`src/rtl/step_map_pkg.sv`:
```
// Shared types and defaults for the Bumpy step tile map.
// Tile encodings, map FSM states, default map geometry and the tile degrade rule.
package step_map_pkg;

  localparam int unsigned MAP_COLS_DEF   = 10;
  localparam int unsigned MAP_ROWS_DEF   = 8;
  localparam int unsigned NUM_LEVELS_DEF = 4;

  typedef enum logic [2:0] {
    STEP_NONE   = 3'd0,
    STEP_SOLID  = 3'd1,
    STEP_BREAK  = 3'd2,
    STEP_SPRING = 3'd3
  } step_type_t;

  typedef enum logic {
    IDLE = 1'b0,
    LOAD = 1'b1
  } map_state_t;

  // One hit on a tile: breakable steps vanish, springs flatten to solid, others hold.
  function automatic logic [2:0] degrade(input logic [2:0] t);
    case (t)
      STEP_BREAK:  return STEP_NONE;
      STEP_SPRING: return STEP_SOLID;
      default:     return t;
    endcase
  endfunction

endpackage

```
`src/rtl/step_level_rom.sv`:
```
// Level layout ROM: returns one full row of tile types for (level, row).
// Purely combinational; rows or levels beyond the configured geometry read as empty.
module step_level_rom
  import step_map_pkg::*;
#(
  parameter int unsigned MAP_COLS   = MAP_COLS_DEF,
  parameter int unsigned MAP_ROWS   = MAP_ROWS_DEF,
  parameter int unsigned NUM_LEVELS = NUM_LEVELS_DEF
) (
  input  logic [1:0]                i_level,
  input  logic [2:0]                i_row,
  output logic [MAP_COLS-1:0][2:0]  o_row
);

  logic w_valid;

  assign w_valid = (32'(i_level) < NUM_LEVELS) && (32'(i_row) < MAP_ROWS);

  // Layout tables, built per column from simple geometric rules.
  always_comb begin
    o_row = '0;
    if (w_valid) begin
      for (int unsigned c = 0; c < MAP_COLS; c++) begin
        case (i_level)
          // Level 0: a solid pillar in column 1 above a solid floor on row 5.
          2'd0: begin
            if ((i_row <= 3'd4 && c == 1) || i_row == 3'd5) o_row[c] = STEP_SOLID;
          end
          // Level 1: three breakables on row 2, spring/solid pair on row 4, solid floor.
          2'd1: begin
            if (i_row == 3'd2 && (c == 2 || c == 5 || c == 8)) o_row[c] = STEP_BREAK;
            if (i_row == 3'd4 && c == 0) o_row[c] = STEP_SPRING;
            if (i_row == 3'd4 && c == 9) o_row[c] = STEP_SOLID;
            if (i_row == 3'd7) o_row[c] = STEP_SOLID;
          end
          // Level 2: alternating breakable/solid on row 3, row of springs on row 6.
          2'd2: begin
            if (i_row == 3'd3) o_row[c] = c[0] ? STEP_SOLID : STEP_BREAK;
            if (i_row == 3'd6) o_row[c] = STEP_SPRING;
          end
          // Level 3: solid diagonal plus a single breakable in the top-right corner.
          default: begin
            if (c == 32'(i_row)) o_row[c] = STEP_SOLID;
            if (i_row == 3'd0 && c == 9) o_row[c] = STEP_BREAK;
          end
        endcase
      end
    end
  end

endmodule

```
`src/rtl/step_map_writer.sv`:
```
// Step tile map owner: loads a level layout row by row from step_level_rom,
// applies SET/DEGRADE tile updates over valid/ready, and serves a registered read port.
// Optional build macro STEP_MAP_TILE_COUNT_EN adds tiles_left/level_clear outputs.
module step_map_writer
  import step_map_pkg::*;
#(
  parameter int unsigned MAP_COLS   = MAP_COLS_DEF,
  parameter int unsigned MAP_ROWS   = MAP_ROWS_DEF,
  parameter int unsigned NUM_LEVELS = NUM_LEVELS_DEF
) (
  input  logic       clk,
  input  logic       resetN,
  input  logic       level_start,
  input  logic [1:0] level_sel,
  input  logic       upd_valid,
  output logic       upd_ready,
  input  logic [3:0] upd_col,
  input  logic [2:0] upd_row,
  input  logic       upd_op,
  input  logic [2:0] upd_type,
  output logic       upd_err,
  input  logic [3:0] rd_col,
  input  logic [2:0] rd_row,
  output logic [2:0] rd_type,
  output logic       busy,
  output logic       load_done
`ifdef STEP_MAP_TILE_COUNT_EN
  ,
  output logic [6:0] tiles_left,
  output logic       level_clear
`endif
);

  map_state_t               r_state;
  logic [2:0]               r_row_cnt;
  logic [1:0]               r_level;
  logic                     r_load_done;
  logic                     r_err;
  logic [2:0]               r_rd;
  logic [2:0]               r_map [MAP_ROWS][MAP_COLS];

  logic [MAP_COLS-1:0][2:0] w_rom_row;
  logic                     w_last_row;
  logic                     w_load_we;
  logic                     w_accept;
  logic                     w_upd_in_range;
  logic                     w_upd_we;
  logic [2:0]               w_cur;
  logic [2:0]               w_new_val;
  logic [2:0]               w_rd_val;

  step_level_rom #(
    .MAP_COLS   (MAP_COLS),
    .MAP_ROWS   (MAP_ROWS),
    .NUM_LEVELS (NUM_LEVELS)
  ) u_rom (
    .i_level (r_level),
    .i_row   (r_row_cnt),
    .o_row   (w_rom_row)
  );

  // Ready is gated by resetN so no update can be accepted while reset is held.
  assign upd_ready      = resetN && (r_state == IDLE) && !level_start;
  assign w_accept       = upd_valid && upd_ready;
  assign w_upd_in_range = (32'(upd_col) < MAP_COLS) && (32'(upd_row) < MAP_ROWS);
  assign w_upd_we       = w_accept && w_upd_in_range;
  assign w_load_we      = (r_state == LOAD);
  assign w_last_row     = (32'(r_row_cnt) == MAP_ROWS - 1);
  assign w_new_val      = upd_op ? degrade(w_cur) : upd_type;

  assign busy      = (r_state == LOAD);
  assign load_done = r_load_done;
  assign upd_err   = r_err;
  assign rd_type   = r_rd;

  // Cell muxes for the update target and the read port; out-of-range coordinates yield 0.
  always_comb begin
    w_cur    = '0;
    w_rd_val = '0;
    for (int unsigned r = 0; r < MAP_ROWS; r++) begin
      for (int unsigned c = 0; c < MAP_COLS; c++) begin
        if (32'(upd_row) == r && 32'(upd_col) == c) w_cur    = r_map[r][c];
        if (32'(rd_row)  == r && 32'(rd_col)  == c) w_rd_val = r_map[r][c];
      end
    end
  end

  // Load sequencer: IDLE/LOAD with restart on level_start and a done pulse on completion.
  always_ff @(posedge clk or negedge resetN) begin
    if (!resetN) begin
      r_state     <= IDLE;
      r_row_cnt   <= '0;
      r_level     <= '0;
      r_load_done <= 1'b0;
    end else begin
      r_load_done <= 1'b0;
      case (r_state)
        IDLE: begin
          if (level_start) begin
            r_state   <= LOAD;
            r_row_cnt <= '0;
            r_level   <= level_sel;
          end
        end
        LOAD: begin
          if (level_start) begin
            r_row_cnt <= '0;
            r_level   <= level_sel;
          end else if (w_last_row) begin
            r_state     <= IDLE;
            r_load_done <= 1'b1;
          end else begin
            r_row_cnt <= r_row_cnt + 3'd1;
          end
        end
        default: r_state <= IDLE;
      endcase
    end
  end

  // Map storage: whole-row writes while loading, single-cell writes for accepted updates.
  always_ff @(posedge clk or negedge resetN) begin
    if (!resetN) begin
      for (int unsigned r = 0; r < MAP_ROWS; r++) begin
        for (int unsigned c = 0; c < MAP_COLS; c++) begin
          r_map[r][c] <= '0;
        end
      end
    end else begin
      for (int unsigned r = 0; r < MAP_ROWS; r++) begin
        for (int unsigned c = 0; c < MAP_COLS; c++) begin
          if (w_load_we && 32'(r_row_cnt) == r) begin
            r_map[r][c] <= w_rom_row[c];
          end else if (w_upd_we && 32'(upd_row) == r && 32'(upd_col) == c) begin
            r_map[r][c] <= w_new_val;
          end
        end
      end
    end
  end

  // Registered read port and error pulse for accepted out-of-range updates.
  always_ff @(posedge clk or negedge resetN) begin
    if (!resetN) begin
      r_rd  <= '0;
      r_err <= 1'b0;
    end else begin
      r_rd  <= w_rd_val;
      r_err <= w_accept && !w_upd_in_range;
    end
  end

`ifdef STEP_MAP_TILE_COUNT_EN
  logic [6:0] r_load_breaks;
  logic [6:0] r_tiles;
  logic       r_clear;
  logic [6:0] w_row_breaks;
  logic [6:0] w_load_total;

  assign tiles_left   = r_tiles;
  assign level_clear  = r_clear;
  assign w_load_total = r_load_breaks + w_row_breaks;

  // Breakable tiles in the ROM row currently being written.
  always_comb begin
    w_row_breaks = '0;
    for (int unsigned c = 0; c < MAP_COLS; c++) begin
      if (w_rom_row[c] == STEP_BREAK) w_row_breaks = w_row_breaks + 7'd1;
    end
  end

  // Breakable-tile counter: accumulated during load, published at its end, tracked per update.
  always_ff @(posedge clk or negedge resetN) begin
    if (!resetN) begin
      r_load_breaks <= '0;
      r_tiles       <= '0;
      r_clear       <= 1'b0;
    end else begin
      r_clear <= 1'b0;
      if (r_state == LOAD) begin
        if (level_start) begin
          r_load_breaks <= '0;
        end else if (w_last_row) begin
          r_load_breaks <= '0;
          r_tiles       <= w_load_total;
          r_clear       <= (r_tiles != '0) && (w_load_total == '0);
        end else begin
          r_load_breaks <= w_load_total;
        end
      end else if (w_upd_we) begin
        if (w_cur == STEP_BREAK && w_new_val != STEP_BREAK) begin
          r_tiles <= r_tiles - 7'd1;
          r_clear <= (r_tiles == 7'd1);
        end else if (w_cur != STEP_BREAK && w_new_val == STEP_BREAK) begin
          r_tiles <= r_tiles + 7'd1;
        end
      end
    end
  end
`endif

endmodule
```
`config.mk`:
```
export PLATFORM = asap7
export DESIGN_NAME = step_map_writer
export DESIGN_NICKNAME = d
export VERILOG_FILES = /design/src/rtl/step_map_pkg.sv /design/src/rtl/step_level_rom.sv /design/src/rtl/step_map_writer.sv
export SDC_FILE = /design/constraint.sdc
export NUM_CORES = 1
export LEC_CHECK = 0
export ABC_CLOCK_PERIOD_IN_PS = 547
export CORE_ASPECT_RATIO = 1.75
export CORE_MARGIN = 1
export CORE_UTILIZATION = 40
export CORNER = BC
export DETAILED_ROUTE_END_ITERATION = 6
export DONT_BUFFER_PORTS = 1
export GPL_TIMING_DRIVEN = 0
export HOLD_SLACK_MARGIN = 12.0
export PLACE_DENSITY_LB_ADDON = 0.25
export SYNTH_ARGS = -nofsm -noshare
export SYNTH_HDL_FRONTEND = slang
export SYNTH_SLANG_ARGS = --single-unit
```
`constraint.sdc`:
```
# times in ps, capacitances in fF
create_clock -name clk -period 547 [get_ports clk]
set_input_delay 27.35 -clock clk [delete_from_list [all_inputs] [get_ports clk]]
set_output_delay 27.35 -clock clk [all_outputs]
set_load 3 [all_outputs]
```
`asap7_excerpts/config.mk`:
```
# From asap7/config.mk (excerpt)
# A value set with ?= is a default, which the design's own settings replace.
export DONT_USE_CELLS          = *x1p*_ASAP7* *xp*_ASAP7*
export DONT_USE_CELLS          += SDF* ICG*
export PLACE_DENSITY ?= 0.60
export MIN_ROUTING_LAYER       ?= M2
export MIN_CLK_ROUTING_LAYER   ?= M4
export MAX_ROUTING_LAYER       ?= M7
```
`asap7_excerpts/tech.lef`:
```
# From asap7/lef/asap7_tech_1x_201209.lef (excerpt)
LAYER M2
  TYPE ROUTING ;
  DIRECTION HORIZONTAL ;
  WIDTH 0.018 ;
  PITCH 0.045 0.036 ;
END M2
LAYER M3
  TYPE ROUTING ;
  DIRECTION VERTICAL ;
  PITCH 0.036 ;
  WIDTH 0.018 ;
END M3
LAYER M4
  TYPE ROUTING ;
  DIRECTION HORIZONTAL ;
  PITCH 0.048 ;
  WIDTH 0.024 ;
END M4
LAYER M5
  TYPE ROUTING ;
  DIRECTION VERTICAL ;
  PITCH 0.048 ;
  WIDTH 0.024 ;
END M5
LAYER M6
  TYPE ROUTING ;
  DIRECTION HORIZONTAL ;
  PITCH 0.064 ;
  WIDTH 0.032 ;
END M6
LAYER M7
  TYPE ROUTING ;
  DIRECTION VERTICAL ;
  PITCH 0.064 ;
  WIDTH 0.032 ;
  TYPE ROUTING ;
  DIRECTION VERTICAL ;
END M7
# From asap7/lef/asap7sc7p5t_28_R_1x_220121a.lef (excerpt)
SITE asap7sc7p5t
  CLASS CORE ;
  SIZE 0.054 BY 0.270 ;
END asap7sc7p5t
```
`asap7_excerpts/setRC.tcl`:
```
# From asap7/setRC.tcl (excerpt)
# kohm/um and fF/um, for estimates until the routed wires are extracted.
set_layer_rc -layer M2 -resistance 4.62311E-02 -capacitance 1.84542E-01
set_layer_rc -layer M3 -resistance 3.63251E-02 -capacitance 1.53955E-01
set_layer_rc -layer M4 -resistance 2.03083E-02 -capacitance 1.89434E-01
set_layer_rc -layer M5 -resistance 1.93005E-02 -capacitance 1.71593E-01
set_layer_rc -layer M6 -resistance 1.18619E-02 -capacitance 1.76146E-01
set_layer_rc -layer M7 -resistance 1.25311E-02 -capacitance 1.47030E-01
set_wire_rc -signal -resistance 3.23151E-02 -capacitance 1.73323E-01
set_wire_rc -clock -resistance 5.13971E-02 -capacitance 1.44549E-01
```
`asap7_excerpts/cells.lib`:
```
/* An excerpt, not the whole library; the values are those that the flow read. Cells: for some kinds
   of gate, the type with the most instances after synthesis of the first run. It also covers part
   of the worst setup path after layout of the first run. Some of that path's arcs have their delay
   table, with only the index points near the path's slews and loads. Where several tables fit an
   arc's edges, the slowest sets its delay; tables that set no delay on this path are left out. All
   files have the units and conditions of the first. Everything else is left out. */
/* asap7/lib/NLDM/asap7sc7p5t_AO_RVT_FF_nldm_211120.lib.gz */
library (asap7sc7p5t_AO_RVT_FF_nldm_211120) {
  delay_model : table_lookup;
  capacitive_load_unit (1,ff);
  leakage_power_unit : "1pW";
  time_unit : "1ps";
  voltage_unit : "1V";
  nom_temperature : 0;
  nom_voltage : 0.77;
  operating_conditions (PVT_0P77V_0C) {
    process : 1;
    temperature : 0;
    voltage : 0.77;
  }
  lu_table_template (delay_template_7x7_x1) {
    variable_1 : input_net_transition;
    variable_2 : total_output_net_capacitance;
  }
  cell (AO21x1_ASAP7_75t_R) {
    area : 0.08748;
    leakage_power () {
      value : 82.0151;
    }
    pin (Y) {
      direction : output;
      function : "(A1 * A2) + (B)";
    }
    pin (A1) {
      direction : input;
      capacitance : 0.620008;
    }
    pin (A2) {
      direction : input;
      capacitance : 0.634173;
    }
    pin (B) {
      direction : input;
      capacitance : 0.634463;
    }
  }
  cell (AOI211x1_ASAP7_75t_R) {
    area : 0.17496;
    pin (Y) {
      direction : output;
      function : "(!A1 * !B * !C) + (!A2 * !B * !C)";
      timing () {
        related_pin : "A1";
        timing_sense : negative_unate;
        timing_type : combinational;
        cell_fall (delay_template_7x7_x1) {
          index_1 ("10, 20");
          index_2 ("0.72, 1.44, 2.88, 5.76");
          values ( \
            "12.0943, 15.143, 21.05, 32.618", \
            "13.9119, 17.0942, 22.98, 34.6337" \
          );
        }
      }
    }
    pin (A1) {
      direction : input;
      capacitance : 0.91577;
    }
    pin (A2) {
      direction : input;
      capacitance : 0.997;
    }
    pin (B) {
      direction : input;
      capacitance : 0.975073;
    }
    pin (C) {
      direction : input;
      capacitance : 1.05968;
    }
  }
}
/* asap7/lib/NLDM/asap7sc7p5t_INVBUF_RVT_FF_nldm_220122.lib.gz */
library (asap7sc7p5t_INVBUF_RVT_FF_nldm_211120) {
  lu_table_template (delay_template_7x7_x1) {
    variable_1 : input_net_transition;
    variable_2 : total_output_net_capacitance;
  }
  cell (BUFx2_ASAP7_75t_R) {
    area : 0.0729;
    pin (Y) {
      direction : output;
      function : "A";
      timing () {
        related_pin : "A";
        timing_sense : positive_unate;
        timing_type : combinational;
        cell_fall (delay_template_7x7_x1) {
          index_1 ("20, 40");
          index_2 ("5.76, 11.52, 23.04");
          values ( \
            "24.1683, 31.066, 44.5322", \
            "29.1814, 36.1697, 49.6531" \
          );
        }
      }
    }
    pin (A) {
      direction : input;
      capacitance : 0.577042;
    }
  }
}
/* asap7/lib/NLDM/asap7sc7p5t_OA_RVT_FF_nldm_211120.lib.gz */
library (asap7sc7p5t_OA_RVT_FF_nldm_211120) {
  lu_table_template (delay_template_7x7_x1) {
    variable_1 : input_net_transition;
    variable_2 : total_output_net_capacitance;
  }
  cell (OA211x2_ASAP7_75t_R) {
    area : 0.11664;
    leakage_power () {
      value : 109.87;
    }
    pin (Y) {
      direction : output;
      function : "(A1 * B * C) + (A2 * B * C)";
    }
    pin (A1) {
      direction : input;
      capacitance : 0.541166;
    }
    pin (A2) {
      direction : input;
      capacitance : 0.570419;
    }
    pin (B) {
      direction : input;
      capacitance : 0.437017;
    }
    pin (C) {
      direction : input;
      capacitance : 0.447261;
    }
  }
  cell (OA22x2_ASAP7_75t_R) {
    area : 0.1458;
    pin (Y) {
      direction : output;
      function : "(A1 * B1) + (A1 * B2) + (A2 * B1) + (A2 * B2)";
      timing () {
        related_pin : "A1";
        timing_sense : positive_unate;
        timing_type : combinational;
        when : "(!A2 * B1 * !B2)";
        cell_rise (delay_template_7x7_x1) {
          index_1 ("20, 40, 80");
          index_2 ("1.44, 2.88");
          values ( \
            "21.1577, 23.6848", \
            "25.552, 28.141", \
            "31.3599, 34.0169" \
          );
        }
      }
      timing () {
        related_pin : "A2";
        timing_sense : positive_unate;
        timing_type : combinational;
        when : "(!A1 * B1 * !B2)";
        cell_rise (delay_template_7x7_x1) {
          index_1 ("5, 10, 20, 40");
          index_2 ("1.44, 2.88");
          values ( \
            "16.1405, 18.6907", \
            "17.6166, 20.1215", \
            "20.3759, 22.914", \
            "24.5033, 27.0971" \
          );
        }
      }
    }
    pin (A1) {
      direction : input;
      capacitance : 0.610814;
    }
    pin (A2) {
      direction : input;
      capacitance : 0.649591;
    }
    pin (B1) {
      direction : input;
      capacitance : 0.563203;
    }
    pin (B2) {
      direction : input;
      capacitance : 0.618206;
    }
  }
}
/* asap7/lib/NLDM/asap7sc7p5t_SIMPLE_RVT_FF_nldm_211120.lib.gz */
library (asap7sc7p5t_SIMPLE_RVT_FF_nldm_250407) {
  lu_table_template (delay_template_7x7) {
    variable_1 : input_net_transition;
    variable_2 : total_output_net_capacitance;
  }
  cell (AND5x1_ASAP7_75t_R) {
    area : 0.11664;
    pin (Y) {
      direction : output;
      function : "(A * B * C * D * E)";
      timing () {
        related_pin : "C";
        timing_sense : positive_unate;
        timing_type : combinational;
        cell_rise (delay_template_7x7) {
          index_1 ("5, 10, 20");
          index_2 ("5.76, 11.52");
          values ( \
            "42.0192, 57.9313", \
            "42.8791, 58.7997", \
            "44.4403, 60.3535" \
          );
        }
      }
    }
    pin (A) {
      direction : input;
      capacitance : 0.565781;
    }
    pin (B) {
      direction : input;
      capacitance : 0.521039;
    }
    pin (C) {
      direction : input;
      capacitance : 0.519626;
    }
    pin (D) {
      direction : input;
      capacitance : 0.519304;
    }
    pin (E) {
      direction : input;
      capacitance : 0.560405;
    }
  }
  cell (NAND2x1_ASAP7_75t_R) {
    area : 0.08748;
    cell_leakage_power : 73.0228;
    leakage_power () {
      value : 73.0228;
    }
    pin (Y) {
      direction : output;
      function : "(!A) + (!B)";
    }
    pin (A) {
      direction : input;
      capacitance : 1.07898;
    }
    pin (B) {
      direction : input;
      capacitance : 1.08055;
    }
  }
  cell (OR3x1_ASAP7_75t_R) {
    area : 0.08748;
    pin (Y) {
      direction : output;
      function : "(A) + (B) + (C)";
      timing () {
        related_pin : "B";
        timing_sense : positive_unate;
        timing_type : combinational;
        cell_fall (delay_template_7x7) {
          index_1 ("20, 40");
          index_2 ("1.44, 2.88, 5.76");
          values ( \
            "25.0305, 29.2927, 36.6892", \
            "28.6273, 33.0291, 40.5594" \
          );
        }
      }
    }
    pin (A) {
      direction : input;
      capacitance : 0.653695;
    }
    pin (B) {
      direction : input;
      capacitance : 0.613187;
    }
    pin (C) {
      direction : input;
      capacitance : 0.646268;
    }
  }
}
/* asap7/lib/NLDM/asap7sc7p5t_SEQ_RVT_FF_nldm_220123.lib */
library (asap7sc7p5t_SEQ_RVT_FF_nldm_220123) {
  lu_table_template (delay_template_7x7) {
    variable_1 : input_net_transition;
    variable_2 : total_output_net_capacitance;
  }
  cell (DFFASRHQNx1_ASAP7_75t_R) {
    area : 0.37908;
    leakage_power () {
      value : 190.671;
    }
    pin (QN) {
      direction : output;
      function : "IQN";
      timing () {
        related_pin : "CLK";
        timing_sense : non_unate;
        timing_type : rising_edge;
        cell_rise (delay_template_7x7) {
          index_1 ("10, 20, 40");
          index_2 ("2.88, 5.76, 11.52");
          values ( \
            "47.8334, 57.5094, 74.0094", \
            "50.5411, 60.2201, 76.7139", \
            "54.4694, 64.1477, 80.6348" \
          );
        }
      }
    }
    pin (CLK) {
      direction : input;
      capacitance : 0.503152;
    }
    pin (D) {
      direction : input;
      capacitance : 0.623429;
    }
    pin (RESETN) {
      direction : input;
      capacitance : 0.802909;
    }
    pin (SETN) {
      direction : input;
      capacitance : 1.16446;
    }
    ff (IQN,IQNN) {
      clear : "!SETN";
      clocked_on : "CLK";
      next_state : "!D";
      preset : "!RESETN";
    }
  }
}
```
-- Yosys cells after proc, flatten, opt, wreduce, memory -nomap -nowiden
Index checks and enable logic that the tools add are counted.
- bits in writable memories: 0
- bits in latches: 0
- ROM bits: 0
- memories kept: 0
- input bits: 24
- output and inout bits: 7
- register bits: 251
- multipliers: 0
- bitwise operators: 1
- add/sub/neg operators: 1
- $lt $le $gt $ge: 2
- shifts and indexed selects: 0
- reductions and logical operators: 351
- equal/unequal tests: 52
- div/mod/pow operators: 0
- muxes and demuxes: 366
- operators with widths (cell ; number):
    $mux W3 ; 326
    $logic_and A1 B1 Y1 ; 261
    $reduce_bool A2 Y1 ; 80
    $pmux W3 S3 ; 9
    $eq A3 B3 Y1 const B ; 12
    $eq A4 B3 Y1 const B ; 8
    $eq A3 B2 Y1 const B ; 8
    $mux W1 ; 20
    $eq A4 B2 Y1 const B ; 4
    $eq A4 B4 Y1 const B ; 4
    $mux W2 ; 7
    $eq A3 B3 Y1 const A ; 4
    $pmux W3 S2 ; 2
    $eq A3 B1 Y1 const B ; 3
    $logic_not A3 Y1 ; 3
    $eq A4 B1 Y1 const B ; 2
    $logic_not A4 Y1 ; 2
    $eq A2 B3 Y1 const A ; 2
    $pmux W2 S3 ; 1
    $lt A4 B4 Y1 const B ; 1
    $add A3 B1 Y3 const B ; 1
    $eq A1 B3 Y1 const A ; 1
    $le A3 B3 Y1 const B ; 1
    $ne A3 B3 Y1 const B ; 1
    other kinds (9) ; 10

-- Depth between registers and ports, before layout
Gate-level depths: netlist of the first run.
- depth after elaboration: 87
- mapped depth: 26
- mapped depth without buffers: 21

-- By module
Synthesis of the first run repeated with hierarchy kept, for this count alone.
- cells, all modules: 2230
- area total of the unflattened synthesis: 286.162 um^2
- by module, submodules not included (module ; sequential area each (um^2) ; cells each ; times used ; area an instance (um^2)):
    step_map_writer ; 95.149 ; 2155 ; 1 ; 278.857
    step_level_rom ; 0.000 ; 75 ; 1 ; 7.305

-- Least setup slack after synthesis of the first run
No wires, ideal clock.
- kind: input port to flip-flop
- from: input port upd_col[1]
- to: register r_map[232] (netlist name)
- cell stages on the path: 24
- library setup time: 14.8 ps
- slack: 49.2 ps
- data arrival time: 483.1 ps
- path through: BUFx3 -> OR4x1 -> BUFx3 -> OR4x1 -> OA21x2 -> AO32x1 -> AO32x1 -> AO31x2 -> AND4x1 -> OA21x2 -> OA211x2 -> OA211x2 -> OA211x2 -> OA21x2 -> OA21x2 -> OA211x2 -> OA21x2 -> OA211x2 -> OA222x2 -> AO21x1 -> OA21x2 -> OAI21x1 -> BUFx2 -> OA211x2
- cells in the longest elaborated chain, start to end: 87
- RTL lines (element ; line ; source):
    start, declared ; step_map_writer.sv:17 ; input logic [3:0] upd_col,
    $logic_not A4 Y1 ; step_map_writer.sv:82 ; if (32'(upd_row) == r && 32'(upd_col) == c) w_cur = r_map[r][c];
    $logic_and A1 B1 Y1 ; step_map_writer.sv:82 ;
    $mux W3 (80 in series) ; step_map_writer.sv:82 ;
    $eq A3 B2 Y1 ; step_map_pkg.sv:23 ; case (t)
    $pmux W3 S2 ; step_map_pkg.sv:23 ;
    $mux W3 ; step_map_writer.sv:69 ; assign w_new_val = upd_op ? degrade(w_cur) : upd_type;
    $mux W3 ; step_map_writer.sv:134 ; end else if (w_upd_we && 32'(upd_row) == r && 32'(upd_col) == c) begin
    $mux W3 ; step_map_writer.sv:132 ; if (w_load_we && 32'(r_row_cnt) == r) begin
    end signal, assigned by index ; step_map_writer.sv:133 ; r_map[r][c] <= w_rom_row[c];
    end signal, assigned by index ; step_map_writer.sv:135 ; r_map[r][c] <= w_new_val;
    end, declared ; step_map_writer.sv:40 ; logic [2:0] r_map [MAP_ROWS][MAP_COLS];
Several ways; a longest one is shown, not always the timed one. The select of a mux whose other input is x is not followed.
A chain may end at the register's enable or synchronous reset.

-- Final worst setup path of the first run
- from: register r_map[227] (netlist name)
- to: register r_map[173] (netlist name)
- cells in the longest elaborated chain, start to end: 81
- RTL lines (element ; line):
    $mux W3 * (76 in series) ; step_map_writer.sv:82
    $eq A3 B2 Y1 ; step_map_pkg.sv:23
    $pmux W3 S2 * ; step_map_pkg.sv:23
    $mux W3 * ; step_map_writer.sv:69
    $mux W3 * ; step_map_writer.sv:134
    $mux W3 * ; step_map_writer.sv:132
Every way passes the cells marked *; elsewhere a longest branch is shown, timed or not. The select of a mux whose other input is x is not followed.

-- Use of the excerpt's cells after synthesis of the first run
- instances and area (cell ; number ; total area (um^2)):
    DFFASRHQNx1 ; 251 ; 95.149
    NAND2x1 ; 225 ; 19.683
    OA211x2 ; 204 ; 23.795
    AO21x1 ; 194 ; 16.971
    OR3x1 ; 172 ; 15.047
    BUFx2 ; 156 ; 11.372
    OA22x2 ; 43 ; 6.269
    AND5x1 ; 11 ; 1.283
    AOI211x1 ; 3 ; 0.525
    other types (27) ; 749 ; 69.313
    all cells ; 2008 ; 259.407

-- Slew, load and delay along the final worst setup path of the first run
Loads are pin plus wire capacitance. Wire resistance can move a delay away from a plain table lookup.
- kind: flip-flop to flip-flop
- launch clock arrival: 66.5 ps
- arc by arc (cell ; arc ; edges ; wire delay to the input (ps) ; slew at the input (ps) ; load (fF) ; arc delay (ps) ; output arrival (ps)):
    DFFASRHQNx1 ; CLK -> QN ; rise -> rise ; 0.0 ; 14.7 ; 4.65 ; 54.5 ; 121.0
    OA22x2 ; A1 -> Y ; rise -> rise ; 1.2 ; 39.8 ; 0.65 ; 24.1 ; 146.3
    AND5x1 ; C -> Y ; rise -> rise ; 0.0 ; 7.5 ; 1.41 ; 30.4 ; 176.8
    OA31x2 ; A1 -> Y ; rise -> rise ; 0.1 ; 16.5 ; 1.08 ; 23.6 ; 200.5
    OA222x2 ; B2 -> Y ; rise -> rise ; 0.1 ; 8.9 ; 2.19 ; 27.8 ; 228.5
    AOI211x1 ; A1 -> Y ; rise -> fall ; 0.5 ; 14.0 ; 1.78 ; 17.3 ; 246.2
    OR3x1 ; B -> Y ; fall -> fall ; 0.3 ; 25.8 ; 1.55 ; 26.3 ; 272.9
    AOI21x1 ; A1 -> Y ; fall -> rise ; 0.2 ; 13.1 ; 0.89 ; 9.0 ; 282.1
    AND3x1 ; A -> Y ; rise -> rise ; 0.1 ; 13.6 ; 1.08 ; 19.5 ; 301.6
    OA21x2 ; A1 -> Y ; rise -> rise ; 0.1 ; 11.2 ; 2.68 ; 19.6 ; 321.3
    OA22x2 ; A2 -> Y ; rise -> rise ; 0.6 ; 12.7 ; 1.14 ; 17.8 ; 339.7
    OA21x2 ; A1 -> Y ; rise -> rise ; 0.1 ; 8.0 ; 1.28 ; 16.3 ; 356.2
    OA222x2 ; B2 -> Y ; rise -> rise ; 0.2 ; 8.3 ; 1.40 ; 26.2 ; 382.6
    AND3x1 ; B -> Y ; rise -> rise ; 0.2 ; 11.3 ; 1.39 ; 20.3 ; 403.1
    OA21x2 ; A1 -> Y ; rise -> rise ; 0.2 ; 13.2 ; 0.76 ; 16.9 ; 420.3
    OA211x2 ; A1 -> Y ; rise -> rise ; 0.1 ; 6.7 ; 0.83 ; 18.6 ; 439.0
    OA21x2 ; A1 -> Y ; rise -> rise ; 0.1 ; 8.4 ; 0.96 ; 15.9 ; 455.0
    AO21x1 ; A1 -> Y ; rise -> rise ; 0.1 ; 7.3 ; 2.64 ; 18.3 ; 473.4
    OAI21x1 ; A2 -> Y ; rise -> fall ; 0.2 ; 19.0 ; 7.32 ; 21.5 ; 495.1
    BUFx2 ; A -> Y ; fall -> fall ; 2.3 ; 39.5 ; 11.05 ; 31.5 ; 528.8
    BUFx2 ; A -> Y ; fall -> fall ; 6.3 ; 39.7 ; 12.38 ; 33.2 ; 568.3
    OA211x2 ; A1 -> Y ; fall -> fall ; 8.0 ; 44.9 ; 1.04 ; 29.6 ; 605.9
- data arrival time: 606.1 ps
- data required time: 607.4 ps
- slack: 1.4 ps

==> flow_summary_export.csv, run 1 <==
group,metric,value,unit
critical_path,crit_required,607,ps
drt,dr_wl_m3,5600,um
flow_run,maxCapViolCount,0,
synthesis,yosys_most_used_dff,"DFFASRHQNx1",
drt,vias,23800,
sta,report.final.hold_viol_count,0,
placement,place_area,278,um2
drt,wl,10500,um
die,die_h,35.7,um
synthesis,ys_seq_area_frac,0.367,
global_route,grt_use_m4,0.0337,
die,die_w,21.3,um
finish,areaGrowthSynthToFinish,10.9,%
drt,wl_m4,1150,um
die,rows,124,
placement,gp_congestion,0.717,
drt,drt_pass1_iterations,5,
critical_path,cp-end-kind,"flop",
critical_path,crit_chain,"OA22x2, AND5x1, OA31x2, OA222x2, AOI211x1, OR3x1, AOI21x1, AND3x1, OA21x2, OA22x2, OA21x2, OA222x2, AND3x1, OA21x2, OA211x2, OA21x2, AO21x1, OAI21x1, BUFx2, BUFx2, OA211x2",
synthesis,synth_area_per_cell,0.129,um2
die,core-area,644,um2
run_status,outcome,"finished, final reports clean",
cts,htree_levels,1,
finish,drive_gt1_frac,0.299,
sta,fmax,1830,MHz
cts,cts-root-buf,"BUFx8",
critical_path,path_max_fanout,10,
cts,clkSinkCount,251,
sta,maxSlewViolCount,0,
critical_path,crit_path_start_kind,"flop",
placement,portBuffers,0,
sta,finalSetupViolations,0,
finish,fillers,3383,
synthesis,synth_top_area_share,0.367,
synthesis,synth-seq-cells,251,
finish,nets,2342,
finish,post-route-util,0.447,
synthesis,synth_largest_area_cell,"DFFASRHQNx1",
die,die-area,758,um2
finish,n_antenna_cell,0,
drt,via_per_inst,9.25,
synthesis,synth-warning-count,1,
drt,wl_m2,2660,um
drt,drc_errors,0,
sta,fin_crit_sh,0.997,
critical_path,crit_family,"compound AO/OA/AOI/OAI gates",
power_and_ir_drop,powerDensity,5040,mW/mm2
power_and_ir_drop,ir_worst_vdd,2.62,mV
drt,drtAntennaViolNets,0,
synthesis,synthArstFlopShare,1.00,
sta,slew_headroom,0.277,
worst_hold_path,hold_path_class,"primary input to async pin",
global_route,grt_pass1_wl,14200,um
global_route,grt_pass1_vias,20400,
drt,wl_per_cell,4.09,um
critical_path,path_buf_inv,2,
synthesis,ys_types,36,
finish,fin_area,288,um2
cts,clkTransAtPathRegs,16,ps
critical_path,cp_slowest_cell,"DFFASRHQNx1",
global_route,grt_overflow,0,
drt,first_iter_violations,744,
sta,tightest_slew,231,ps
global_route,m3_usage,0.366,
cts,cts_tree,"built",
critical_path,cp_slowest_stage_delay,55,ps
synthesis,syn_inst,2008,
critical_path,critical_path.most_common_cell,"OA21x2",
cts,cts_max_path_buffers,3,
synthesis,synth_area_leaders,"DFFASRHQNx1 37%, OA211x2 9.2%, NAND2x1 7.6%, AO21x1 6.5%, OR3x1 5.8%",
die,pin_count,31,
placement,hpwl,7870,um
global_route,groute.usage.overall,0.160,
global_route,grt_max_degree,241,
sta,rsz0062_at_grt,"false",
die,start_util,0.403,
synthesis,synth.most_common_cell,"DFFASRHQNx1",
cts,clock_latency,69,ps
critical_path,critPathArrivalTime,606,ps
sta,tns,0,ps
sta,period_needed,546,ps
critical_path,worst-setup-path-type,"flop to flop",
synthesis,syn_area,259,um2
global_route,use_m2,0.274,
sta,finalClockSkew,8.68,ps
synthesis,synth_common_cells,"251 x DFFASRHQNx1, 225 x NAND2x1, 204 x OA211x2",
power_and_ir_drop,p_leak,0.162,uW
cts,cts_buffers,14,
global_route,top_usage_layer,"M3",
-- power by group --
part / switching [uW] / internal [uW]
registers: 65.2 / 489
clock network: 264 / 263
logic: 213 / 154
total: 542 / 907
-- cells in the final DEF, fill, tap and decap left out, types with 16 or more instances in the layout --
master       instances
AND2x2              58
AND3x1             123
AND4x1              27
AO21x1             194
AO221x1             18
AO32x1              49
BUFx2              193
DFFASRHQNx1        251
INVx1              156
NAND2x1            225
NOR2x1              57
OA211x2            204
OA21x2              74
OA222x2             17
OA22x2              43
OA33x2              16
OR2x2               45
OR3x1              172
OR4x1               27
TIEHIx1            251
-- repair_timing --
item,4_1_cts,5_1_grt
endpoints found under the hold margin,270,51
hold buffers,34,3
setup buffers,0,4
endpoints found under the setup margin,0,8
-- routing by layer --
layer | vias to the layer above | share of wire
M1 | 7755 | -
M2 | 13100 | 0.25
M3 | 2295 | 0.53
M4 | 578 | 0.11
M5 | 19 | 0.10
M6 | 7 | 0.0013
M7 | - | 0.0028
-- registers in the layout, indices dropped and copies added (netlist names) --
register	cells
r_level	2
rd_type	3
r_map	240
load_done	1
busy	1
upd_err	1
r_row_cnt	3
-- logic make-up (layout without fill, tap and decap cells) --
group / count (synthesis) / count (layout) / share of synthesized area
XOR/XNOR: 2 / 2 / 0.00124
AO/OA/AOI/OAI: 686 / 686 / 0.301
flip-flops: 251 / 251 / 0.367
AND/OR/NAND/NOR: 752 / 752 / 0.259
buffers and inverters: 316 / 384 / 0.0715
other: 1 / 251 / 0.000169
-- metrics by stage --
| stage | hold WS [ps] | power, uW | instances | setup slack [ps] |
|---|---|---|---|---|
| floorplan | 10.4 | 818 | 2258 | 49.2 |
| global placement | 22.1 | 896 | 2506 | -38.8 |
| detailed placement | 22.5 | 899 | 2506 | -42.6 |
| CTS | 14.0 | 1430 | 2564 | 9.81 |
| global route | 12.6 | 1470 | 2574 | 0.0322 |
| finish | 12.4 | 1450 | 2574 | 1.38 |
-- layout make-up --
class,instances,area [um2],area share
multi-input cells,1440,146,0.506
plain buffers,160,11.7,0.0408
clock inverters,5,0.919,0.00319
tie cells,251,11.0,0.0382
clock buffers,19,5.03,0.0175
well taps,248,7.23,0.0251
inverters,156,6.82,0.0237
flip-flops and latches,251,95.1,0.331
repair buffers,44,4.11,0.0143
-- worst register-to-register path, stage by stage, from the launching register on --
cell and delay (ps):
DFFASRHQNx1 55, OA22x2 25, AND5x1 30, OA31x2 24, OA222x2 28, AOI211x1 18, OR3x1 27, AOI21x1 9
AND3x1 20, OA21x2 20, OA22x2 18, OA21x2 16, OA222x2 26, AND3x1 21, OA21x2 17, OA211x2 19
OA21x2 16, AO21x1 18, OAI21x1 22, BUFx2 34, BUFx2 40, OA211x2 38
-- path summary, 6_finish.rpt --
kind                            startpoint         end  slack, ps  depth (start not counted)
worst max-delay path            r_map[227]  r_map[173]          1                         21
worst min-delay path                resetN  r_map[220]         12                          6
worst max register to register  r_map[227]  r_map[173]          1                         21
worst min register to register  r_map[117]  r_map[117]         55                          2
max in group asynchronous           resetN  r_map[135]        385                          8
min in group clk                 upd_valid   r_map[51]         16                          4
Power figures use the tool's default switching activity.
==> run 2: changes to the inputs <==
--- a/config.mk
+++ b/config.mk
@@ -10,6 +10,7 @@
 export CORE_MARGIN = 1
 export CORE_UTILIZATION = 40
 export CORNER = BC
+export CTS_BUF_LIST = BUFx4_ASAP7_75t_R BUFx8_ASAP7_75t_R
 export DETAILED_ROUTE_END_ITERATION = 6
 export DONT_BUFFER_PORTS = 1
 export GPL_TIMING_DRIVEN = 0
==> run 2 against run 1 <==
  * Clock power up 8.0%
  * Hold slack hardly changed
  * Total power up 3.0%
  * Cell area rose by 0.13%
  * Cell count rose by 0.70%
  * First-iteration DRC count shrank 5.5%
  * Sequential power hardly changed
  * Setup slack worse by 2.4 ps
  * Die area unchanged
  * Sequential cell count is the same
  * The run now ends with setup timing unresolved
  * Non-clock buffer count is 3 lower
  * Utilization grew 0.059 points
==> flow_summary_export.csv, run 2 (synthesis gave the netlist of run 1 again) <==
group,metric,value,unit
run_status,outcome,"finished, violations left",
die,die-area,758,um2
drt,first_iter_violations,703,
die,die_w,21.3,um
drt,wl_per_cell,4.10,um
placement,portBuffers,0,
critical_path,path_max_fanout,10,
critical_path,cp_slowest_stage_delay,56,ps
cts,cts_tree,"built",
critical_path,crit_required,610,ps
sta,fin_ws,-0.972,ps
cts,cts-root-buf,"BUFx8",
finish,fin_area,288,um2
power_and_ir_drop,powerDensity,5180,mW/mm2
cts,cts_buffers,28,
critical_path,r2r-start,"r_map[227]",
cts,clkTransAtPathRegs,13,ps
run_status,violations,"setup timing",
global_route,grt_pass1_vias,20600,
cts,clock_latency,70,ps
sta,maxSlewViolCount,0,
placement,hpwl,7870,um
global_route,grt_pass1_wl,14200,um
critical_path,crit_start,"r_map[227]",
flow_run,maxCapViolCount,0,
placement,place_area,278,um2
die,die_h,35.7,um
critical_path,cp-end-kind,"flop",
global_route,groute.usage.overall,0.161,
cts,clkSinkCount,251,
power_and_ir_drop,ir_worst_vdd,2.20,mV
finish,nets,2353,
sta,period_needed,548,ps
power_and_ir_drop,total_power,1490,uW
sta,tns,-1.99,ps
finish,areaGrowthSynthToFinish,11.0,%
sta,rsz0062_at_grt,"false",
critical_path,critical_path.most_common_cell,"OA21x2",
drt,wl,10600,um
critical_path,worst-setup-path-type,"flop to flop",
sta,fin_crit_sh,1.00,
placement,dp_slack,-42.6,ps
placement,gp_congestion,0.717,
sta,slew_headroom,0.341,
cts,htree_levels,1,
finish,final_cell_mix,"251 x DFFASRHQNx1, 251 x TIEHIx1, 225 x NAND2x1",
critical_path,crit_chain,"OA22x2, AND5x1, OA31x2, OA222x2, AOI211x1, OR3x1, AOI21x1, AND3x1, OA21x2, OA22x2, OA21x2, OA222x2, AND3x1, OA21x2, OA211x2, OA21x2, AO21x1, OAI21x1, BUFx2, BUFx2, OA211x2",
drt,via_per_inst,9.29,
finish,largest_register,"r_map",
sta,finalSetupViolations,5,
cts,cts_max_path_buffers,3,
worst_hold_path,hold_path_class,"primary input to async pin",
critical_path,crit_path_start_kind,"flop",
finish,n_antenna_cell,0,
global_route,grt_max_degree,197,
sta,tightest_slew,211,ps
die,core-area,644,um2
global_route,grt_overflow,0,
critical_path,crit_family,"compound AO/OA/AOI/OAI gates",
finish,drive_gt1_frac,0.304,
die,start_util,0.403,
die,pin_count,31,
finish,largest_register_ffs,240,
critical_path,cp_slowest_cell,"DFFASRHQNx1",
sta,report.final.hold_viol_count,0,
critical_path,path_buf_inv,2,
drt,drtAntennaViolNets,0,
drt,drc_errors,0,
sta,finalClockSkew,5.76,ps
drt,drt_pass1_iterations,5,
finish,multi_input_comb_area,146,um2
sta,holdWs,12.4,ps
critical_path,critPathArrivalTime,611,ps
finish,seqCellArea,95.1,um2
drt,vias,24100,
power_and_ir_drop,p_leak,0.162,uW
finish,fillers,3401,
sta,fmax,1820,MHz
die,rows,124,
run 2: metal layers:
metal / GRT usage / vias up / wire length, um / part of all wire
M1: - / 7784 / - / -
M2: 0.272 / 13300 / 2620 / 0.25
M3: 0.368 / 2441 / 5620 / 0.53
M4: 0.0370 / 586 / 1230 / 0.12
M5: 0.104 / 15 / 1100 / 0.10
M6: 0.000330 / 7 / 7 / 0.00066
M7: 0.00381 / - / 30 / 0.0028
run 2: per-stage QoR:
stage           util  cells
2_1_floorplan      -   2258
3_3_place_gp   0.431   2506
3_5_place_dp   0.431   2506
4_1_cts        0.446   2588
5_1_grt        0.447   2592
6_report       0.447   2592
run 2: worst paths after layout:
check / endpoint / slack, ps / cells past startpoint
min in group clk: r_level[0] / 18 / 6
worst max-delay path: r_map[173] / -1 / 21
worst min-delay path: r_map[220] / 12 / 5
worst max register to register: r_map[173] / -1 / 21
worst min register to register: r_map[117] / 56 / 2
max in group asynchronous: r_map[168] / 404 / 6
run 2: worst register-to-register path: cells and delay by family, from the launching register on:
family,cells,stage delay (ps)
buffers and inverters,2,73
DFF,1,56
AOI/OAI and AO/OA,15,316
and+or+nand+nor,4,98
run 2: layout make-up:
class | instances | share of cell area
clock inverters | 5 | 0.00142
well taps | 248 | 0.0251
flip-flops and latches | 251 | 0.330
multi-input cells | 1440 | 0.506
clock buffers | 40 | 0.0223
repair buffers | 41 | 0.0126
inverters | 156 | 0.0237
tie cells | 251 | 0.0381
plain buffers | 160 | 0.0407
run 2: what timing repair did:
action | CTS | global route
hold buffers | 37 | 0
setup buffers | 0 | 2
endpoints found under the setup margin | 0 | 9
endpoints found under the hold margin | 270 | 0
run 2: report_power, final:
group          internal, uW  switching, uW
logic                   153            213
registers               491           66.0
clock network           303            266
==> run 3: changes to the inputs <==
--- a/config.mk
+++ b/config.mk
@@ -5,7 +5,7 @@
 export SDC_FILE = /design/constraint.sdc
 export NUM_CORES = 1
 export LEC_CHECK = 0
-export ABC_CLOCK_PERIOD_IN_PS = 547
+export ABC_CLOCK_PERIOD_IN_PS = 645
 export CORE_ASPECT_RATIO = 1.75
 export CORE_MARGIN = 1
 export CORE_UTILIZATION = 40
@@ -15,7 +15,9 @@
 export DONT_BUFFER_PORTS = 1
 export GPL_TIMING_DRIVEN = 0
 export HOLD_SLACK_MARGIN = 12.0
+export MAX_ROUTING_LAYER = M5
 export PLACE_DENSITY_LB_ADDON = 0.25
+export SLEW_MARGIN = 20
 export SYNTH_ARGS = -nofsm -noshare
 export SYNTH_HDL_FRONTEND = slang
 export SYNTH_SLANG_ARGS = --single-unit
==> constraint.sdc (replaced) <==
# times in ps, capacitances in fF
create_clock -name clk -period 645 [get_ports clk]
set_input_delay 32.25 -clock clk [delete_from_list [all_inputs] [get_ports clk]]
set_output_delay 32.25 -clock clk [all_outputs]
set_load 3 [all_outputs]
==> run 3 against run 2 <==
  * The flow finishes with violations (slew limit)
  * First-iteration DRC count rose by 9.7%
  * Global-route usage rose by 4.9 points
  * Total power fell by 14%
  * Sequential share of layout area fell by 0.082 points
  * Clock power fell by 14%
  * Non-clock buffer count fell by 7
  * Via count rose by 0.11%
  * Clock skew rose by 1.7 ps
  * Die area did not move
  * Utilization rose by 0.11 points
  * Highest routed layer is now M5
==> flow_summary_export.csv, run 3 (synthesis gave the netlist of run 1 again) <==
group,metric,value,unit
run_status,outcome,"finished, violations left",
run_status,violations,"slew limit",
sta,fin_ws,97.6,ps
sta,maxSlewViolCount,82,
power_and_ir_drop,p_comb_frac,0.245,
global_route,grt_pass1_vias,20600,
cts,cts_max_path_buffers,3,
cts,cts_tree,"built",
finish,areaGrowthSynthToFinish,11.3,%
sta,finalClockSkew,7.49,ps
finish,largest_register_ffs,240,
cts,cts-root-buf,"BUFx8",
placement,gp_congestion,0.804,
sta,tns,0,ps
drt,wl_per_cell,4.09,um
global_route,grt_max_degree,129,
die,die_w,21.3,um
power_and_ir_drop,netSwitchingPower,462,uW
cts,cts_resized,0,
placement,dp_slack,51.0,ps
finish,final_cell_mix,"251 x DFFASRHQNx1, 251 x TIEHIx1, 225 x NAND2x1",
sta,finalSetupViolations,0,
drt,drt_pass1_iterations,4,
sta,tightest_slew,410,ps
power_and_ir_drop,pwr-share-seq,0.370,
finish,fin_cells,2588,
cts,clock_latency,71,ps
critical_path,cp-end-kind,"flop",
sta,fmax,1830,MHz
drt,first_iter_violations,771,
die,rows,124,
finish,largest_register,"r_map",
worst_hold_path,hold_path_class,"primary input to flop",
drt,wl_m4,1110,um
power_and_ir_drop,switching_share,0.362,
finish,fillers,3417,
drt,wl,10600,um
sta,holdWs,15.2,ps
power_and_ir_drop,ir_worst_vdd,2.07,mV
placement,dp_cells,2508,
critical_path,worst-setup-path-type,"flop to flop",
finish,seqCellArea,95.1,um2
drt,drc_errors,0,
critical_path,crit_required,707,ps
drt,wl_m2,2750,um
worst_hold_path,hold_depth,4,
cts,htree_levels,1,
worst_hold_path,holdCritStartpoint,"upd_valid",
drt,via_per_inst,9.32,
global_route,groute.usage.overall,0.210,
drt,dr_wl_m3,5810,um
power_and_ir_drop,p_int,815,uW
finish,nets,2346,
critical_path,r2r-start,"r_map[218]",
die,start_util,0.403,
die,die_h,35.7,um
cts,cts_buffers,28,
global_route,grt_pass1_wl,14300,um
die,pin_count,31,
cts,clkSinkCount,251,
finish,n_antenna_cell,0,
sta,rsz0062_at_grt,"false",
critical_path,path_max_fanout,10,
power_and_ir_drop,clkPwrFrac,0.384,
power_and_ir_drop,p_leak,0.163,uW
power_and_ir_drop,total_power,1280,uW
placement,hpwl,7910,um
drt,drtAntennaViolNets,0,
critical_path,crit_path_start_kind,"flop",
die,core-area,644,um2
critical_path,critPathArrivalTime,609,ps
power_and_ir_drop,powerDensity,4420,mW/mm2
cts,clkTransAtPathRegs,13,ps
sta,fin_crit_sh,0.849,
global_route,grt_overflow,0,
sta,period_needed,547,ps
placement,portBuffers,0,
die,die-area,758,um2
finish,drive_gt1_frac,0.303,
finish,multi_input_comb_area,146,um2
sta,slew_headroom,-0.283,
drt,vias,24100,
critical_path,crit_start,"r_map[218]",
sta,report.final.hold_viol_count,0,
critical_path,rr_worst_depth,21,
flow_run,maxCapViolCount,0,
==> run 3: what timing repair did <==
| item | in CTS | in global routing |
|---|---|---|
| hold buffers | 29 | 0 |
| hold endpoints to repair | 141 | 0 |
| setup buffers | 0 | 0 |
==> run 3: cell type report <==
type	instances	share of cell area
Sequential cell	251	0.330
Buffer	160	0.0406
Tap cell	248	0.0250
Timing Repair Buffer	34	0.0141
Inverter	156	0.0236
Tie cell	251	0.0380
Multi-Input combinational cell	1440	0.505
Clock inverter	5	0.00126
Clock buffer	43	0.0233
==> run 3: path summary, 6_finish.rpt <==
check | to | slack [ps]
hold reg to reg | r_map[117] | 55
max in group asynchronous | r_map[66] | 464
setup reg to reg | r_map[173] | 98
setup / recovery | r_map[173] | 98
min in group asynchronous | r_map[177] | 24
hold / removal | r_map[237] | 15
==> run 3: through the flow <==
step	util	area, um2
final	0.449	289
after global routing	0.449	289
after CTS	0.447	288
after detailed placement	0.433	278
after global placement	0.431	278
after floorplan	-	270
==> run 3: critical path, cell delays in order, from the launching register on <==
cell         delay, ps
DFFASRHQNx1         56
OA21x2              25
AND5x1              32
OA31x2              24
OA222x2             28
AOI211x1            16
OR3x1               26
AOI21x1              9
AND3x1              20
OA21x2              20
OA22x2              18
OA21x2              16
OA222x2             27
AND3x1              22
OA21x2              17
OA211x2             19
OA21x2              16
AO21x1              18
OAI21x1             22
BUFx2               32
BUFx2               32
OA211x2             29
==> run 3: power by group through the flow <==
stage	Clock (uW)	Combinational, uW	Sequential, uW
3_3_place_gp	0	281	479
5_1_grt	510	320	472
4_1_cts	490	303	471
6_report	491	313	473
2_1_floorplan	0	236	458
3_5_place_dp	0	297	479
==> run 3: metal layers <==
| layer | up-vias | global-route usage | share of wire |
|---|---|---|---|
| M3 | 2374 | 0.383 | 0.55 |
| M6 | 0 | - | 0 |
| M1 | 7773 | - | - |
| M4 | 532 | 0.0297 | 0.10 |
| M2 | 13400 | 0.279 | 0.26 |
| M7 | - | - | 0 |
| M5 | 0 | 0.0876 | 0.088 |
